## src/rtl/hall_speed_sampler_pkg.sv

```systemverilog
// Shared motor definitions: hall/position widths, default sample period and sampler state encodings.
package hall_speed_sampler_pkg;

  localparam int HALL_COUNT_W          = 8;
  localparam int POSITION_W            = 16;
  localparam int DEFAULT_SAMPLE_PERIOD = 50000;

  // Encodings are shared with the motor and SPI register blocks; keep them stable.
  typedef enum logic {
    PRIME = 1'b0,
    RUN   = 1'b1
  } sampler_state_t;

endpackage

```

## src/rtl/hall_speed_sampler_sample_timer.sv

```systemverilog
// Prescaler for the hall sampler: emits a 1-cycle strobe every SAMPLE_PERIOD cycles while run is high.
module sample_timer
  import hall_speed_sampler_pkg::*;
#(
  parameter int SAMPLE_PERIOD = DEFAULT_SAMPLE_PERIOD
) (
  input  logic clk,
  input  logic reset,
  input  logic run,
  output logic strobe
);

  localparam int TIMER_W = (SAMPLE_PERIOD > 1) ? $clog2(SAMPLE_PERIOD) : 1;
  localparam logic [TIMER_W-1:0] LAST = TIMER_W'(SAMPLE_PERIOD - 1);

  logic [TIMER_W-1:0] timer;

  // Held at zero outside RUN so the first strobe lands exactly SAMPLE_PERIOD cycles after PRIME.
  always_ff @(posedge clk) begin
    if (reset || !run) begin
      timer <= '0;
    end else if (timer == LAST) begin
      timer <= '0;
    end else begin
      timer <= timer + TIMER_W'(1);
    end
  end

  assign strobe = run && (timer == LAST);

endmodule

```

## src/rtl/hall_speed_sampler.sv

```systemverilog
// Samples a free-running hall count at a fixed rate; produces delta, position, speed, stall/fault flags
// behind a valid/ack handshake. Optional speed low-pass filter enabled by MOTOR_SPEED_FILTER_EN.
module hall_speed_sampler
  import hall_speed_sampler_pkg::*;
#(
  parameter int SAMPLE_PERIOD = DEFAULT_SAMPLE_PERIOD,
  parameter int STALL_SAMPLES = 8
) (
  input  logic                    clk,
  input  logic                    reset,
  input  logic [HALL_COUNT_W-1:0] hall_count,
  input  logic                    fault,
  input  logic                    sample_ack,
  output logic                    sample_valid,
  output logic [HALL_COUNT_W-1:0] delta,
  output logic [POSITION_W-1:0]   position,
  output logic [HALL_COUNT_W-1:0] speed,
  output logic                    stalled,
  output logic                    fault_seen,
  output logic                    overrun
);

  function automatic logic [7:0] sat_inc(input logic [7:0] v);
    return (v == 8'hFF) ? v : v + 8'd1;
  endfunction

`ifdef MOTOR_SPEED_FILTER_EN
  // acc += ((d << 4) - acc) >>> 2, widened to 13 bits so the difference cannot overflow.
  function automatic logic signed [11:0] filter_step(input logic signed [11:0] acc,
                                                     input logic signed [7:0]  d);
    logic signed [12:0] diff;
    logic signed [12:0] step;
    diff = $signed({d[7], d, 4'b0000}) - $signed({acc[11], acc});
    step = diff >>> 2;
    return acc + step[11:0];
  endfunction
`endif

  sampler_state_t state, state_next;
  logic           prime;
  logic           run;
  logic           strobe_p0;

  always_ff @(posedge clk) begin
    if (reset) begin
      state <= PRIME;
    end else begin
      state <= state_next;
    end
  end

  always_comb begin
    state_next = state;
    prime      = 1'b0;
    case (state)
      PRIME: begin
        prime      = 1'b1;
        state_next = RUN;
      end
      RUN: state_next = RUN;
    endcase
  end

  assign run = (state == RUN) && !reset;

  sample_timer #(
    .SAMPLE_PERIOD(SAMPLE_PERIOD)
  ) u_timer (
    .clk   (clk),
    .reset (reset),
    .run   (run),
    .strobe(strobe_p0)
  );

  // ---- p0: strobe cycle, combinational delta and stall bookkeeping ----
  logic        [7:0]  prev;
  logic        [7:0]  zero_run_p1;
  logic signed [7:0]  d_p0;
  logic        [7:0]  zero_run_next_p0;
  logic               ack_take_p0;

  logic               vld_p1;
  logic signed [7:0]  delta_p1;
  logic signed [15:0] position_p1;
  logic        [7:0]  speed_p1;
  logic               stalled_p1;
  logic               fault_seen_p1;
  logic               overrun_p1;

  assign d_p0             = $signed(hall_count - prev);
  assign zero_run_next_p0 = (d_p0 == 8'sd0) ? sat_inc(zero_run_p1) : 8'd0;
  assign ack_take_p0      = sample_ack && vld_p1;

`ifdef MOTOR_SPEED_FILTER_EN
  logic signed [11:0] acc_p1;
  logic signed [11:0] acc_next_p0;

  assign acc_next_p0 = filter_step(acc_p1, d_p0);

  always_ff @(posedge clk) begin
    if (reset) begin
      acc_p1 <= '0;
    end else if (strobe_p0) begin
      acc_p1 <= acc_next_p0;
    end
  end
`endif

  // ---- p1: registered sample and handshake flags ----
  always_ff @(posedge clk) begin
    if (reset) begin
      prev          <= '0;
      zero_run_p1   <= '0;
      vld_p1        <= 1'b0;
      delta_p1      <= '0;
      position_p1   <= '0;
      speed_p1      <= '0;
      stalled_p1    <= 1'b0;
      fault_seen_p1 <= 1'b0;
      overrun_p1    <= 1'b0;
    end else begin
      if (prime) begin
        prev <= hall_count;
      end

      if (strobe_p0) begin
        prev        <= hall_count;
        delta_p1    <= d_p0;
        position_p1 <= position_p1 + 16'(d_p0);
        zero_run_p1 <= zero_run_next_p0;
        stalled_p1  <= (zero_run_next_p0 >= 8'(STALL_SAMPLES));
`ifdef MOTOR_SPEED_FILTER_EN
        speed_p1    <= acc_next_p0[11:4];
`else
        speed_p1    <= d_p0;
`endif
        vld_p1      <= 1'b1;
        // A coincident ack consumes the old sample, so only an unacked overwrite is an overrun.
        if (ack_take_p0) begin
          overrun_p1 <= 1'b0;
        end else if (vld_p1) begin
          overrun_p1 <= 1'b1;
        end
      end else if (ack_take_p0) begin
        vld_p1     <= 1'b0;
        overrun_p1 <= 1'b0;
      end

      fault_seen_p1 <= ack_take_p0 ? fault : (fault_seen_p1 | fault);
    end
  end

  assign sample_valid = vld_p1;
  assign delta        = delta_p1;
  assign position     = position_p1;
  assign speed        = speed_p1;
  assign stalled      = stalled_p1;
  assign fault_seen   = fault_seen_p1;
  assign overrun      = overrun_p1;

endmodule
```

## config.mk

```make
export PLATFORM = ihp-sg13g2
export DESIGN_NAME = hall_speed_sampler
export DESIGN_NICKNAME = d
export VERILOG_FILES = /design/src/rtl/hall_speed_sampler_pkg.sv /design/src/rtl/hall_speed_sampler_sample_timer.sv /design/src/rtl/hall_speed_sampler.sv
export SDC_FILE = /design/constraint.sdc
export NUM_CORES = 1
export LEC_CHECK = 0
export ABC_AREA = 1
export BUFFER_PORTS_ARGS = -buffer_cell sg13g2_buf_2
export CORE_MARGIN = 25
export CORE_UTILIZATION = 58
export CTS_CLUSTER_SIZE = 5
export DETAILED_ROUTE_END_ITERATION = 8
export PLACE_DENSITY = 0.83
export SYNTH_ARGS = -nofsm -noshare
export SYNTH_HDL_FRONTEND = slang
export SYNTH_HIERARCHICAL = 1
export SYNTH_SLANG_ARGS = --single-unit
export TNS_END_PERCENT = 20
```

## constraint.sdc

```tcl
create_clock -name clk -period 2 [get_ports clk]
set_input_delay 0 -clock clk [delete_from_list [all_inputs] [get_ports clk]]
set_output_delay 0 -clock clk [all_outputs]
set_load 0.03 [all_outputs]
```

==> out/qor.csv, run 1 <==
stage,metric,value,unit
sta,Max Clock Freq,431.2,MHz
final_layout,fin area,0.008461,mm²
drt,detailed-route wire length,13.80,mm
clocking,root buf cell,buf_4,
logic_synthesis,top cells by instance count after synthesis,"63 x inv_1, 61 x dfrbpq_1, 50 x o21ai_1",
die,width of the die,155.6,µm
sta,shortest period the worst path allows,2.319,ns
place,Placed Cells,567,
clocking,H-tree levels,4,
power_and_ir_drop,Power Density,348.4,mW/mm²
final_layout,share of cells above drive strength 1,0.2025,
final_layout,Ant. Diodes,0,
logic_synthesis,cell taking the most area after synthesis,dfrbpq_1,
logic_synthesis,largest cells by area after synthesis,"dfrbpq_1 46%, o21ai_1 7.0%, xnor2_1 6.7%, a21oi_1 6.2%, inv_1 5.3%",
clocking,Max Buffers Root-to-Sink,2,
run_status,failing checks,"fanout limit, setup timing",
die,IO Count,48,
logic_synthesis,Syn. warnings,4,
die,FP Rows,27,
drt,wire per inst,21.17,µm
drt,antenna-violating nets left,0,
drt,drt pass-1 iters,5,
worst_setup_path,CP Launch Type,register,
sta,Tcrit/Tclk final,1.159,
grt,initial antenna violation count,0,
sta,Worst Tran Pin Value,0.2309,ns
final_layout,Fillers,446,
clocking,worst-skew pair later-pin latency,0.34,ns
final_layout,area delta synth->final,30.87,%
clocking,clock sink total,61,
worst_setup_path,"slowest stage delay, CP",0.21,ns
worst_setup_path,CP Class,register to register,
worst_setup_path,Worst EP arrival,2.53,ns
grt,GRT overflow,0,
grt,largest net degree at the start of global routing,17,
die,Initial Util,0.6026,
sta,Final Hold Fails,0,
worst_setup_path,Worst Setup End Kind,register,
sta,clk_skew,0.007022,ns
drt,Initial DRC Count,328,
grt,vias in the first global route,3523,
logic_synthesis,"Distinct cells, synth",28,
die,die area,0.02420,mm²
grt,first-pass GRT wire length,22.12,mm
logic_synthesis,Netlist Area Pre-Place,0.006465,mm²
final_layout,nets@finish,663,
sta,max-fanout violation count,1,
place,routability cong.,0.5269,
place,DP Wirelength,8.991,mm
sta,fin worst setup slack,-0.3190,ns
worst_setup_path,WP data required,2.21,ns
logic_synthesis,post-synthesis sequential area ratio,0.4623,
sta,RSZ-0062 raised after global routing,yes,
clocking,Worst-path clk slew,0.03,ns
final_layout,Final Non-Filler Cells,652,
run,Max-Cap Viols,0,
power_and_ir_drop,peak supply drop,0.004665,V
worst_setup_path,Crit Path Max Fanout,4,
clocking,CTS Buf Count,17,
drt,drc violations,0,
logic_synthesis,post-synthesis cell count,454,
logic_synthesis,cell with the most instances after synthesis,inv_1,
worst_hold_path,hold crit path type,input pin to register,
worst_setup_path,Slowest cell on crit path,dfrbpq_2,
drt,vias per cell,5.558,
place,# port buffers,47,
power_and_ir_drop,Leak,0.2000,µW
place,DP Area,0.007357,mm²
drt,via count,3624,
die,die height,155.6,µm
logic_synthesis,Synth top area share,0.4623,
sta,"Slew Viols, Final",0,
logic_synthesis,synthesized flop and latch total,61,
grt,total track usage,0.08083,
sta,final count of negative-setup-slack endpoints,10,
die,Tap Cells,0,
clocking,CTS tree,built,
die,Placeable Area,0.01073,mm²
run_status,outcome,finished with violations,
logic_synthesis,"Top FF cell, synth",dfrbpq_1,
sta,relative slew slack,0.9079,
logic_synthesis,syn avg cell area,14.24,µm²
[final timing paths]
check,start,endpoint,slack [ns],cells after the start
hold / removal,reset,sample_valid,0.21,3
setup / recovery,prev[1],position[8],-0.32,26
setup reg to reg,prev[1],position[8],-0.32,26
hold reg to reg,u_timer/timer[0],u_timer/timer[0],0.28,1
[per-layer routing]
metal / part of all wire / vias up / GRT usage / routed length, µm
Metal5: 0.00094 / - / 0 / 13
Metal4: 0.078 / 2 / 0.007599 / 1079
Metal3: 0.38 / 167 / 0.1096 / 5240
Metal2: 0.54 / 1627 / 0.2204 / 7467
Metal1: - / 1828 / - / -
[layout make-up]
cell class                      count  area (µm²)  share of cell area
Tie cell                           61       442.7             0.05233
Clock buffer                       17       391.9             0.04632
Timing Repair Buffer              140        1256              0.1484
Clock inverter                      3       16.33            0.001930
Sequential cell                    61        2992              0.3536
Multi-Input combinational cell    305        2997              0.3543
Inverter                           65       364.7             0.04311
[registers in the layout (all words and copies together) (netlist names)]
register and cells:
state 1, fault_seen 1, zero_run_p1 8, overrun 1
position 16, speed 8, prev 8, u_timer/timer 16
stalled 1, sample_valid 1
[critical path, delay by kind of cell (launching register included)]
| family | cells | cell delay [ns] |
|---|---|---|
| xor gates and xnor gates | 2 | 0.29 |
| AOI/OAI and AO/OA | 3 | 0.28 |
| buffers and inverters | 9 | 0.63 |
| DFF | 1 | 0.21 |
| and+or+nand+nor | 12 | 0.78 |
[repair_timing]
item / CTS / global route
hold buffers: 14 / 0
pin swaps: 13 / 16
hold endpoints to repair: 15 / 0
endpoints found under the setup margin: 2 / 20
setup buffers: 53 / 16
cloned: 0 / 0
resized for setup: 6 / 18
[cells by family (layout without fill, tap and decap cells)]
kind of cell	after synthesis	after routing	synth area share
and+or+nand+nor	170	170	0.2313
buffers and inverters	86	225	0.08195
other	2	61	0.002245
DFF	61	61	0.4623
xor gates and xnor gates	36	36	0.08083
AOI/OAI and AO/OA	99	99	0.1414
[placed cells by master (no fill, tap or decap)]
| cell type | n |
|---|---|
| buf_1 | 70 |
| inv_1 | 64 |
| tiehi | 61 |
| dfrbpq_1 | 59 |
| buf_2 | 54 |
| o21ai_1 | 50 |
| nor2_1 | 44 |
| a21oi_1 | 44 |
| nand2_2 | 35 |
| nand2_1 | 31 |
| xnor2_1 | 30 |
| nor3_1 | 18 |
| buf_8 | 16 |
| dlygate4sd3_1 | 14 |
| nand3_1 | 10 |
| xor2_1 | 6 |
| nor2_2 | 5 |
| nor2b_2 | 5 |
| nor2b_1 | 5 |
| nand4_1 | 4 |
| inv_2 | 3 |
| nand2b_1 | 3 |
| and2_1 | 3 |
| a22oi_1 | 3 |
| buf_4 | 3 |
| nor3_2 | 3 |
| a21oi_2 | 2 |
| nor4_2 | 2 |
| dfrbpq_2 | 2 |
| inv_4 | 1 |
| and3_1 | 1 |
| nand2b_2 | 1 |
[where the power goes]
part           total (µW)  switching, µW  internal (µW)
Combinational         310            185            125
Sequential           1670           6.67           1670
Clock                 966            359            607
[per-stage QoR]
| step | power, µW | util | hold WS [ns] | setup WS (ns) | TNS, ns |
|---|---|---|---|---|---|
| 6_report | 2947 | 0.7886 | 0.2095 | -0.3190 | -1.896 |
| 5_1_grt | 3049 | 0.7886 | 0.2160 | -0.4981 | -3.789 |
| 4_1_cts | 2931 | 0.7825 | 0.1667 | -0.05756 | -0.1704 |
| 3_5_place_dp | 1922 | 0.6858 | 0.1656 | -0.07963 | -0.1094 |
| 3_3_place_gp | 1914 | 0.6858 | 0.1608 | 0.02924 | 0 |
| 2_1_floorplan | 1869 | - | 0.09454 | 0.1268 | 0 |
Power figures use the tool's default switching activity.
==> run 2, diff against run 1 <==
- ABC_AREA: 1 -> not set
- CORE_UTILIZATION: 58 -> 59
- PLACE_DENSITY: 0.83 -> 0.84
==> run 2 against run 1 <==
  * Design area barely moved
  * Largest cell class unchanged
  * Wire length fell by 2.2%
  * Critical endpoint is now position[9]
  * Worst hold slack got worse by 0.18 ns
  * Critical path depth fell by 13
  * Core utilization rose by 0.068 points
  * Sequential power barely moved
  * Count of clock-buffer cells in the layout did not move
  * The run still ends with fanout limit, setup timing unresolved
  * Combinational power fell by 32%
==> out/qor.csv, run 2 <==
stage,metric,value,unit
grt,GRT overflow,0,
logic_synthesis,largest cells by area after synthesis,"dfrbpq_1 45%, xnor2_1 6.8%, nor2_1 6.2%, a21oi_1 4.5%, nand2_1 4.1%",
worst_setup_path,WP data required,2.21,ns
clocking,CTS tree,built,
power_and_ir_drop,Leak,0.1915,µW
place,# port buffers,47,
clocking,H-tree levels,4,
logic_synthesis,synthesized flop and latch total,61,
sta,Max Clock Freq,487.5,MHz
worst_setup_path,beginning of the critical path,prev[1],
sta,"Slew Viols, Final",0,
final_layout,share of cells above drive strength 1,0.1517,
drt,vias per cell,5.762,
sta,clk_skew,0.003146,ns
drt,antenna-violating nets left,0,
worst_hold_path,Hold EP,prev[0],
clocking,worst-skew pair later-pin latency,0.33,ns
worst_setup_path,CP Class,register to register,
die,Initial Util,0.6180,
power_and_ir_drop,peak supply drop,0.005046,V
power_and_ir_drop,Power Density,335.0,mW/mm²
grt,Metal4 Use GR,0.004353,
sta,Final Hold Fails,0,
place,DP Wirelength,9.865,mm
final_layout,nets@finish,624,
drt,via count,3532,
drt,Initial DRC Count,294,
logic_synthesis,cell with the most instances after synthesis,dfrbpq_1,
drt,wire per inst,22.02,µm
worst_setup_path,FF-to-FF setup slack,-0.05,ns
clocking,Max Buffers Root-to-Sink,2,
final_layout,"commonest non-fill, non-tap cell in the layout",tiehi,
clocking,Worst-path clk slew,0.03,ns
logic_synthesis,Synth top area share,0.4508,
logic_synthesis,post-synthesis cell count,434,
die,die area,0.02434,mm²
sta,relative slew slack,0.8459,
clocking,root buf cell,buf_4,
sta,final count of negative-setup-slack endpoints,9,
run,Max-Cap Viols,0,
grt,largest net degree at the start of global routing,17,
final_layout,most frequent cells in the layout,"61 x tiehi, 60 x dfrbpq_1, 57 x nor2_1",
die,IO Count,48,
run_status,outcome,finished with violations,
final_layout,area delta synth->final,27.72,%
sta,max-fanout violation count,1,
sta,shortest period the worst path allows,2.051,ns
sta,RSZ-0062 raised after global routing,yes,
grt,total track usage,0.07924,
worst_hold_path,hold depth,4,
worst_setup_path,Worst Setup End Kind,register,
final_layout,Fillers,458,
worst_setup_path,RR Endpoint,position[9],
logic_synthesis,Syn. warnings,4,
logic_synthesis,post-synthesis sequential area ratio,0.4508,
grt,initial antenna violation count,0,
grt,first-pass GRT wire length,21.91,mm
final_layout,Ant. Diodes,0,
die,Tap Cells,0,
worst_setup_path,Worst EP arrival,2.26,ns
logic_synthesis,top cells by instance count after synthesis,"61 x dfrbpq_1, 57 x nor2_1, 37 x nand2_1",
worst_setup_path,reg2reg start,prev[1],
logic_synthesis,cell taking the most area after synthesis,dfrbpq_1,
run_status,failing checks,"fanout limit, setup timing",
grt,grt peak-use layer,Metal2,
clocking,CTS Buf Count,17,
logic_synthesis,"Top FF cell, synth",dfrbpq_1,
sta,Worst Tran Pin Value,0.3863,ns
logic_synthesis,syn avg cell area,15.28,µm²
drt,detailed-route wire length,13.50,mm
worst_hold_path,hold crit path type,input pin to register,
logic_synthesis,"Distinct cells, synth",32,
die,die height,156.0,µm
logic_synthesis,Netlist Area Pre-Place,0.006630,mm²
grt,grt Metal3 use,0.1077,
sta,fin worst setup slack,-0.05148,ns
drt,drc violations,0,
sta,Tcrit/Tclk final,1.026,
die,FP Rows,27,
place,routability cong.,0.5120,
grt,vias in the first global route,3465,
clocking,clock sink total,61,
grt,Metal2 GRT Util,0.2188,
worst_setup_path,CP Launch Type,register,
die,Placeable Area,0.01073,mm²
drt,drt pass-1 iters,5,
place,"worst slack, placed",-0.08315,ns
worst_setup_path,Crit Path Max Fanout,5,
worst_hold_path,worst hold start,hall_count[0],
die,width of the die,156.0,µm
sta,aggregate negative setup slack,-0.2592,ns
worst_setup_path,R2R depth,13,
-- run 2: cell count changes after synthesis, moves of 13 or more --
cell	change
inv_1	-42
mux2_1	+13
o21ai_1	-38
nand2_2	-26
nor2b_1	+17
-- run 2: logic make-up (layout without fill, tap and decap cells) --
group                  count (synthesis)  count (layout)  synth area share
AND/OR/NAND/NOR                      209             209            0.2753
multiplexers                          13              13           0.03558
flip-flops                            61              61            0.4508
buffers and inverters                 44             164           0.04844
AO/OA/AOI/OAI                         67              67            0.1045
other                                  2              61          0.002189
XOR/XNOR                              38              38           0.08320
-- run 2: area by class of cell --
type	count	area [µm²]	area share
Sequential cell	61	2990	0.3531
Multi-Input combinational cell	327	3375	0.3985
Timing Repair Buffer	123	1136	0.1341
Tie cell	61	442.7	0.05228
Clock buffer	17	391.9	0.04628
Clock inverter	3	16.33	0.001928
Inverter	21	116.1	0.01371
-- run 2: report_power, final --
| part | internal, µW | total [µW] | switching [µW] |
|---|---|---|---|
| clock | 605 | 957 | 351 |
| sequential | 1660 | 1670 | 6.60 |
| combinational | 91.7 | 211 | 119 |
| total | 2360 | 2840 | 476 |
-- run 2: through the flow --
stage | hold slack (ns) | instances | instance area (µm²) | power (µW) | util
finish | 0.02905 | 613 | 8468 | 2836 | 0.7893
global route | 0.02104 | 613 | 8468 | 2930 | 0.7893
floorplan | 0.09454 | 493 | 7058 | 1795 | -
CTS | 0.001819 | 609 | 8366 | 2825 | 0.7798
global placement | 0.1875 | 566 | 7655 | 1843 | 0.7135
detailed placement | 0.1856 | 566 | 7655 | 1852 | 0.7135
-- run 2: critical path, stage by stage, from the launching register on --
cell      delay [ns]
dfrbpq_2        0.20
xor2_1          0.22
buf_2           0.14
nand2_1         0.07
a21o_1          0.15
a22oi_1         0.10
a21o_1          0.15
a221oi_1        0.11
o21ai_1         0.16
a21oi_2         0.13
buf_2           0.11
or3_1           0.15
a21oi_2         0.07
mux2_1          0.16
-- run 2: routing by layer --
metal / share of wire / routed length (µm) / vias up
Metal5: 0.0014 / 19 / -
Metal4: 0.053 / 710 / 5
Metal3: 0.39 / 5204 / 139
Metal2: 0.56 / 7566 / 1583
Metal1: - / - / 1805
-- run 2: timing repair --
action | in CTS | in global routing
hold buffers | 12 | 0
pin swaps | 7 | 24
endpoints found under the setup margin | 10 | 19
gates resized for setup | 6 | 14
endpoints found under the hold margin | 11 | 0
setup buffers | 11 | 7
gates cloned | 0 | 0
-- run 2: worst max path at each step --
stage | endpoint | slack (ns) | depth (start not counted)
after floorplan | position[10] | 0.05 | 12
after global placement | position[14] | -0.002 | 13
after detailed placement | position[14] | -0.08 | 13
after CTS | zero_run_p1[6] | -0.001 | 13
after global routing | position[10] | -0.16 | 13
final | position[9] | -0.05 | 13
==> run 3, diff against run 2 <==
- CORE_ASPECT_RATIO: not set -> 1.75
- CORE_MARGIN: 25 -> 22
- SLEW_MARGIN: not set -> 15
==> run 3 against run 2 <==
  * Total power down 1.0%
  * Register-to-register slack hardly changed
  * Final cell count down 1.1%
  * Non-clock buffer count is 7 lower
  * The flow still finishes with violations (fanout limit, setup timing)
  * Die area decreased by 6.0%
  * Sequential power about the same
  * First-iteration DRC count decreased by 45%
  * Critical endpoint is now position[11]
  * Critical path type unchanged
  * Clock skew is 0.00073 ns higher
  * Design area is 1.4% lower
  * Fmax up 0.53%
==> out/qor.csv, run 3 (synthesized netlist as in run 2, its figures left out) <==
stage,metric,value,unit
grt,vias in the first global route,3250,
die,FP Rows,36,
run,Max-Cap Viols,0,
grt,grt peak-use layer,Metal2,
sta,relative slew slack,0.8541,
grt,largest net degree at the start of global routing,17,
worst_setup_path,reg2reg start,prev[1],
sta,fin worst setup slack,-0.04062,ns
final_layout,"commonest non-fill, non-tap cell in the layout",tiehi,
drt,vias per cell,5.517,
final_layout,most frequent cells in the layout,"61 x tiehi, 60 x dfrbpq_1, 56 x nor2_1",
run_status,outcome,finished with violations,
die,IO Count,48,
clocking,H-tree levels,4,
worst_setup_path,Worst Setup End Kind,register,
drt,wire per inst,20.25,µm
worst_hold_path,hold crit path type,input pin to register,
sta,"Slew Viols, Final",0,
final_layout,Final Non-Filler Cells,606,
sta,clk_skew,0.003877,ns
sta,shortest period the worst path allows,2.041,ns
worst_setup_path,CP Class,register to register,
drt,Initial DRC Count,163,
final_layout,Fillers,503,
worst_setup_path,CP Launch Type,register,
grt,GRT overflow,0,
die,die height,184.2,µm
worst_setup_path,Crit Path Max Fanout,6,
die,Initial Util,0.6114,
worst_setup_path,R2R depth,13,
grt,first-pass GRT wire length,20.13,mm
clocking,CTS tree,built,
worst_hold_path,hold depth,4,
power_and_ir_drop,total power,2808,µW
worst_setup_path,WP depth,13,
sta,max-fanout violation count,1,
worst_setup_path,WP data required,2.22,ns
worst_hold_path,Hold EP,prev[7],
drt,detailed-route wire length,12.27,mm
worst_setup_path,"Cell Chain, Critical Path","nand2b_2, a221oi_1, buf_2, o21ai_1, and3_1, a21o_1, a221oi_1, o21ai_1, a21oi_2, buf_2, mux2_1, nor2_2, mux2_1",
sta,Max Clock Freq,490.0,MHz
sta,WHS,0.2340,ns
worst_setup_path,FF-to-FF setup slack,-0.04,ns
sta,Tcrit/Tclk final,1.020,
place,routability cong.,0.5258,
worst_setup_path,"slowest stage delay, CP",0.20,ns
drt,drt pass-1 iters,4,
sta,Worst Tran Pin Value,0.3658,ns
place,Placed Cells,566,
sta,final count of negative-setup-slack endpoints,8,
final_layout,nets@finish,617,
worst_hold_path,worst hold start,hall_count[7],
clocking,clock sink total,61,
final_layout,fin area,0.008350,mm²
power_and_ir_drop,peak supply drop,0.003619,V
drt,via count,3343,
grt,total track usage,0.07781,
clocking,Max Buffers Root-to-Sink,2,
drt,antenna-violating nets left,0,
worst_setup_path,Worst EP arrival,2.26,ns
clocking,worst-skew pair later-pin latency,0.33,ns
place,DP Wirelength,9.345,mm
die,width of the die,124.1,µm
place,# port buffers,47,
grt,Metal2 GRT Util,0.2251,
worst_setup_path,Critical path buffers and inverters,2,
die,die area,0.02287,mm²
clocking,CTS Buf Count,17,
power_and_ir_drop,Leak,0.1981,µW
drt,drc violations,0,
worst_setup_path,RR Endpoint,position[11],
worst_setup_path,CP top delay family,compound AO/OA/AOI/OAI gates,
grt,Metal4 Use GR,0.004164,
final_layout,share of cells above drive strength 1,0.1403,
sta,RSZ-0062 raised after global routing,yes,
worst_setup_path,Slowest cell on crit path,dfrbpq_2,
sta,Final Hold Fails,0,
die,Placeable Area,0.01084,mm²
final_layout,area delta synth->final,25.94,%
final_layout,Ant. Diodes,0,
grt,initial antenna violation count,0,
clocking,root buf cell,buf_4,
power_and_ir_drop,Power Density,336.3,mW/mm²
grt,grt Metal3 use,0.09972,
place,DP Area,0.007637,mm²
run_status,failing checks,"fanout limit, setup timing",
die,Tap Cells,0,
clocking,Worst-path clk slew,0.03,ns
==> run 3: how the worst max path moves through the flow <==
| stage | from | end | slack (ns) |
|---|---|---|---|
| after floorplan | prev[0] | position[10] | 0.05 |
| after global placement | prev[1] | position[8] | -0.001 |
| after detailed placement | prev[1] | position[7] | -0.09 |
| after CTS | prev[1] | position[11] | -0.01 |
| after global routing | prev[1] | position[12] | -0.15 |
| final | prev[1] | position[11] | -0.04 |
==> run 3: tightest hold or removal path, stage by stage <==
cell           delay [ns]
dlygate4sd3_1        0.36
buf_2                0.08
nand2_1              0.03
a21oi_1              0.05
==> run 3: where the power goes <==
| part | internal, µW | total (µW) | switching (µW) |
|---|---|---|---|
| combinational | 84.0 | 193 | 109 |
| clock | 606 | 946 | 339 |
| sequential | 1660 | 1670 | 6.24 |
| total | 2350 | 2810 | 455 |
==> run 3: what timing repair did <==
item	4_1_cts	5_1_grt
setup buffers	3	5
resized for setup	4	9
endpoints found under the setup margin	9	18
hold buffers	12	0
pin swaps	7	11
hold endpoints to repair	15	0
==> run 3: area by class of cell <==
type | instances | area (µm²) | share of cell area
Multi-Input combinational cell | 327 | 3348 | 0.4009
Sequential cell | 61 | 2990 | 0.3581
Timing Repair Buffer | 116 | 1047 | 0.1254
Tie cell | 61 | 442.7 | 0.05302
Clock buffer | 17 | 391.9 | 0.04694
Inverter | 21 | 114.3 | 0.01369
Clock inverter | 3 | 16.33 | 0.001956
==> run 3: metrics by stage <==
stage / TNS [ns] / setup WS (ns) / utilization
3_5_place_dp: -0.5358 / -0.08570 / 0.7043
4_1_cts: -0.02932 / -0.01086 / 0.7637
2_1_floorplan: 0 / 0.04529 / -
5_1_grt: -1.321 / -0.1489 / 0.7701
6_report: -0.2129 / -0.04062 / 0.7701
3_3_place_gp: -0.001946 / -0.001398 / 0.7043
==> run 3: layer usage <==
| layer | routed length, µm | vias to the layer above |
|---|---|---|
| Metal1 | - | 1799 |
| Metal2 | 7456 | 1464 |
| Metal3 | 4359 | 80 |
| Metal4 | 458 | 0 |
| Metal5 | 0 | - |
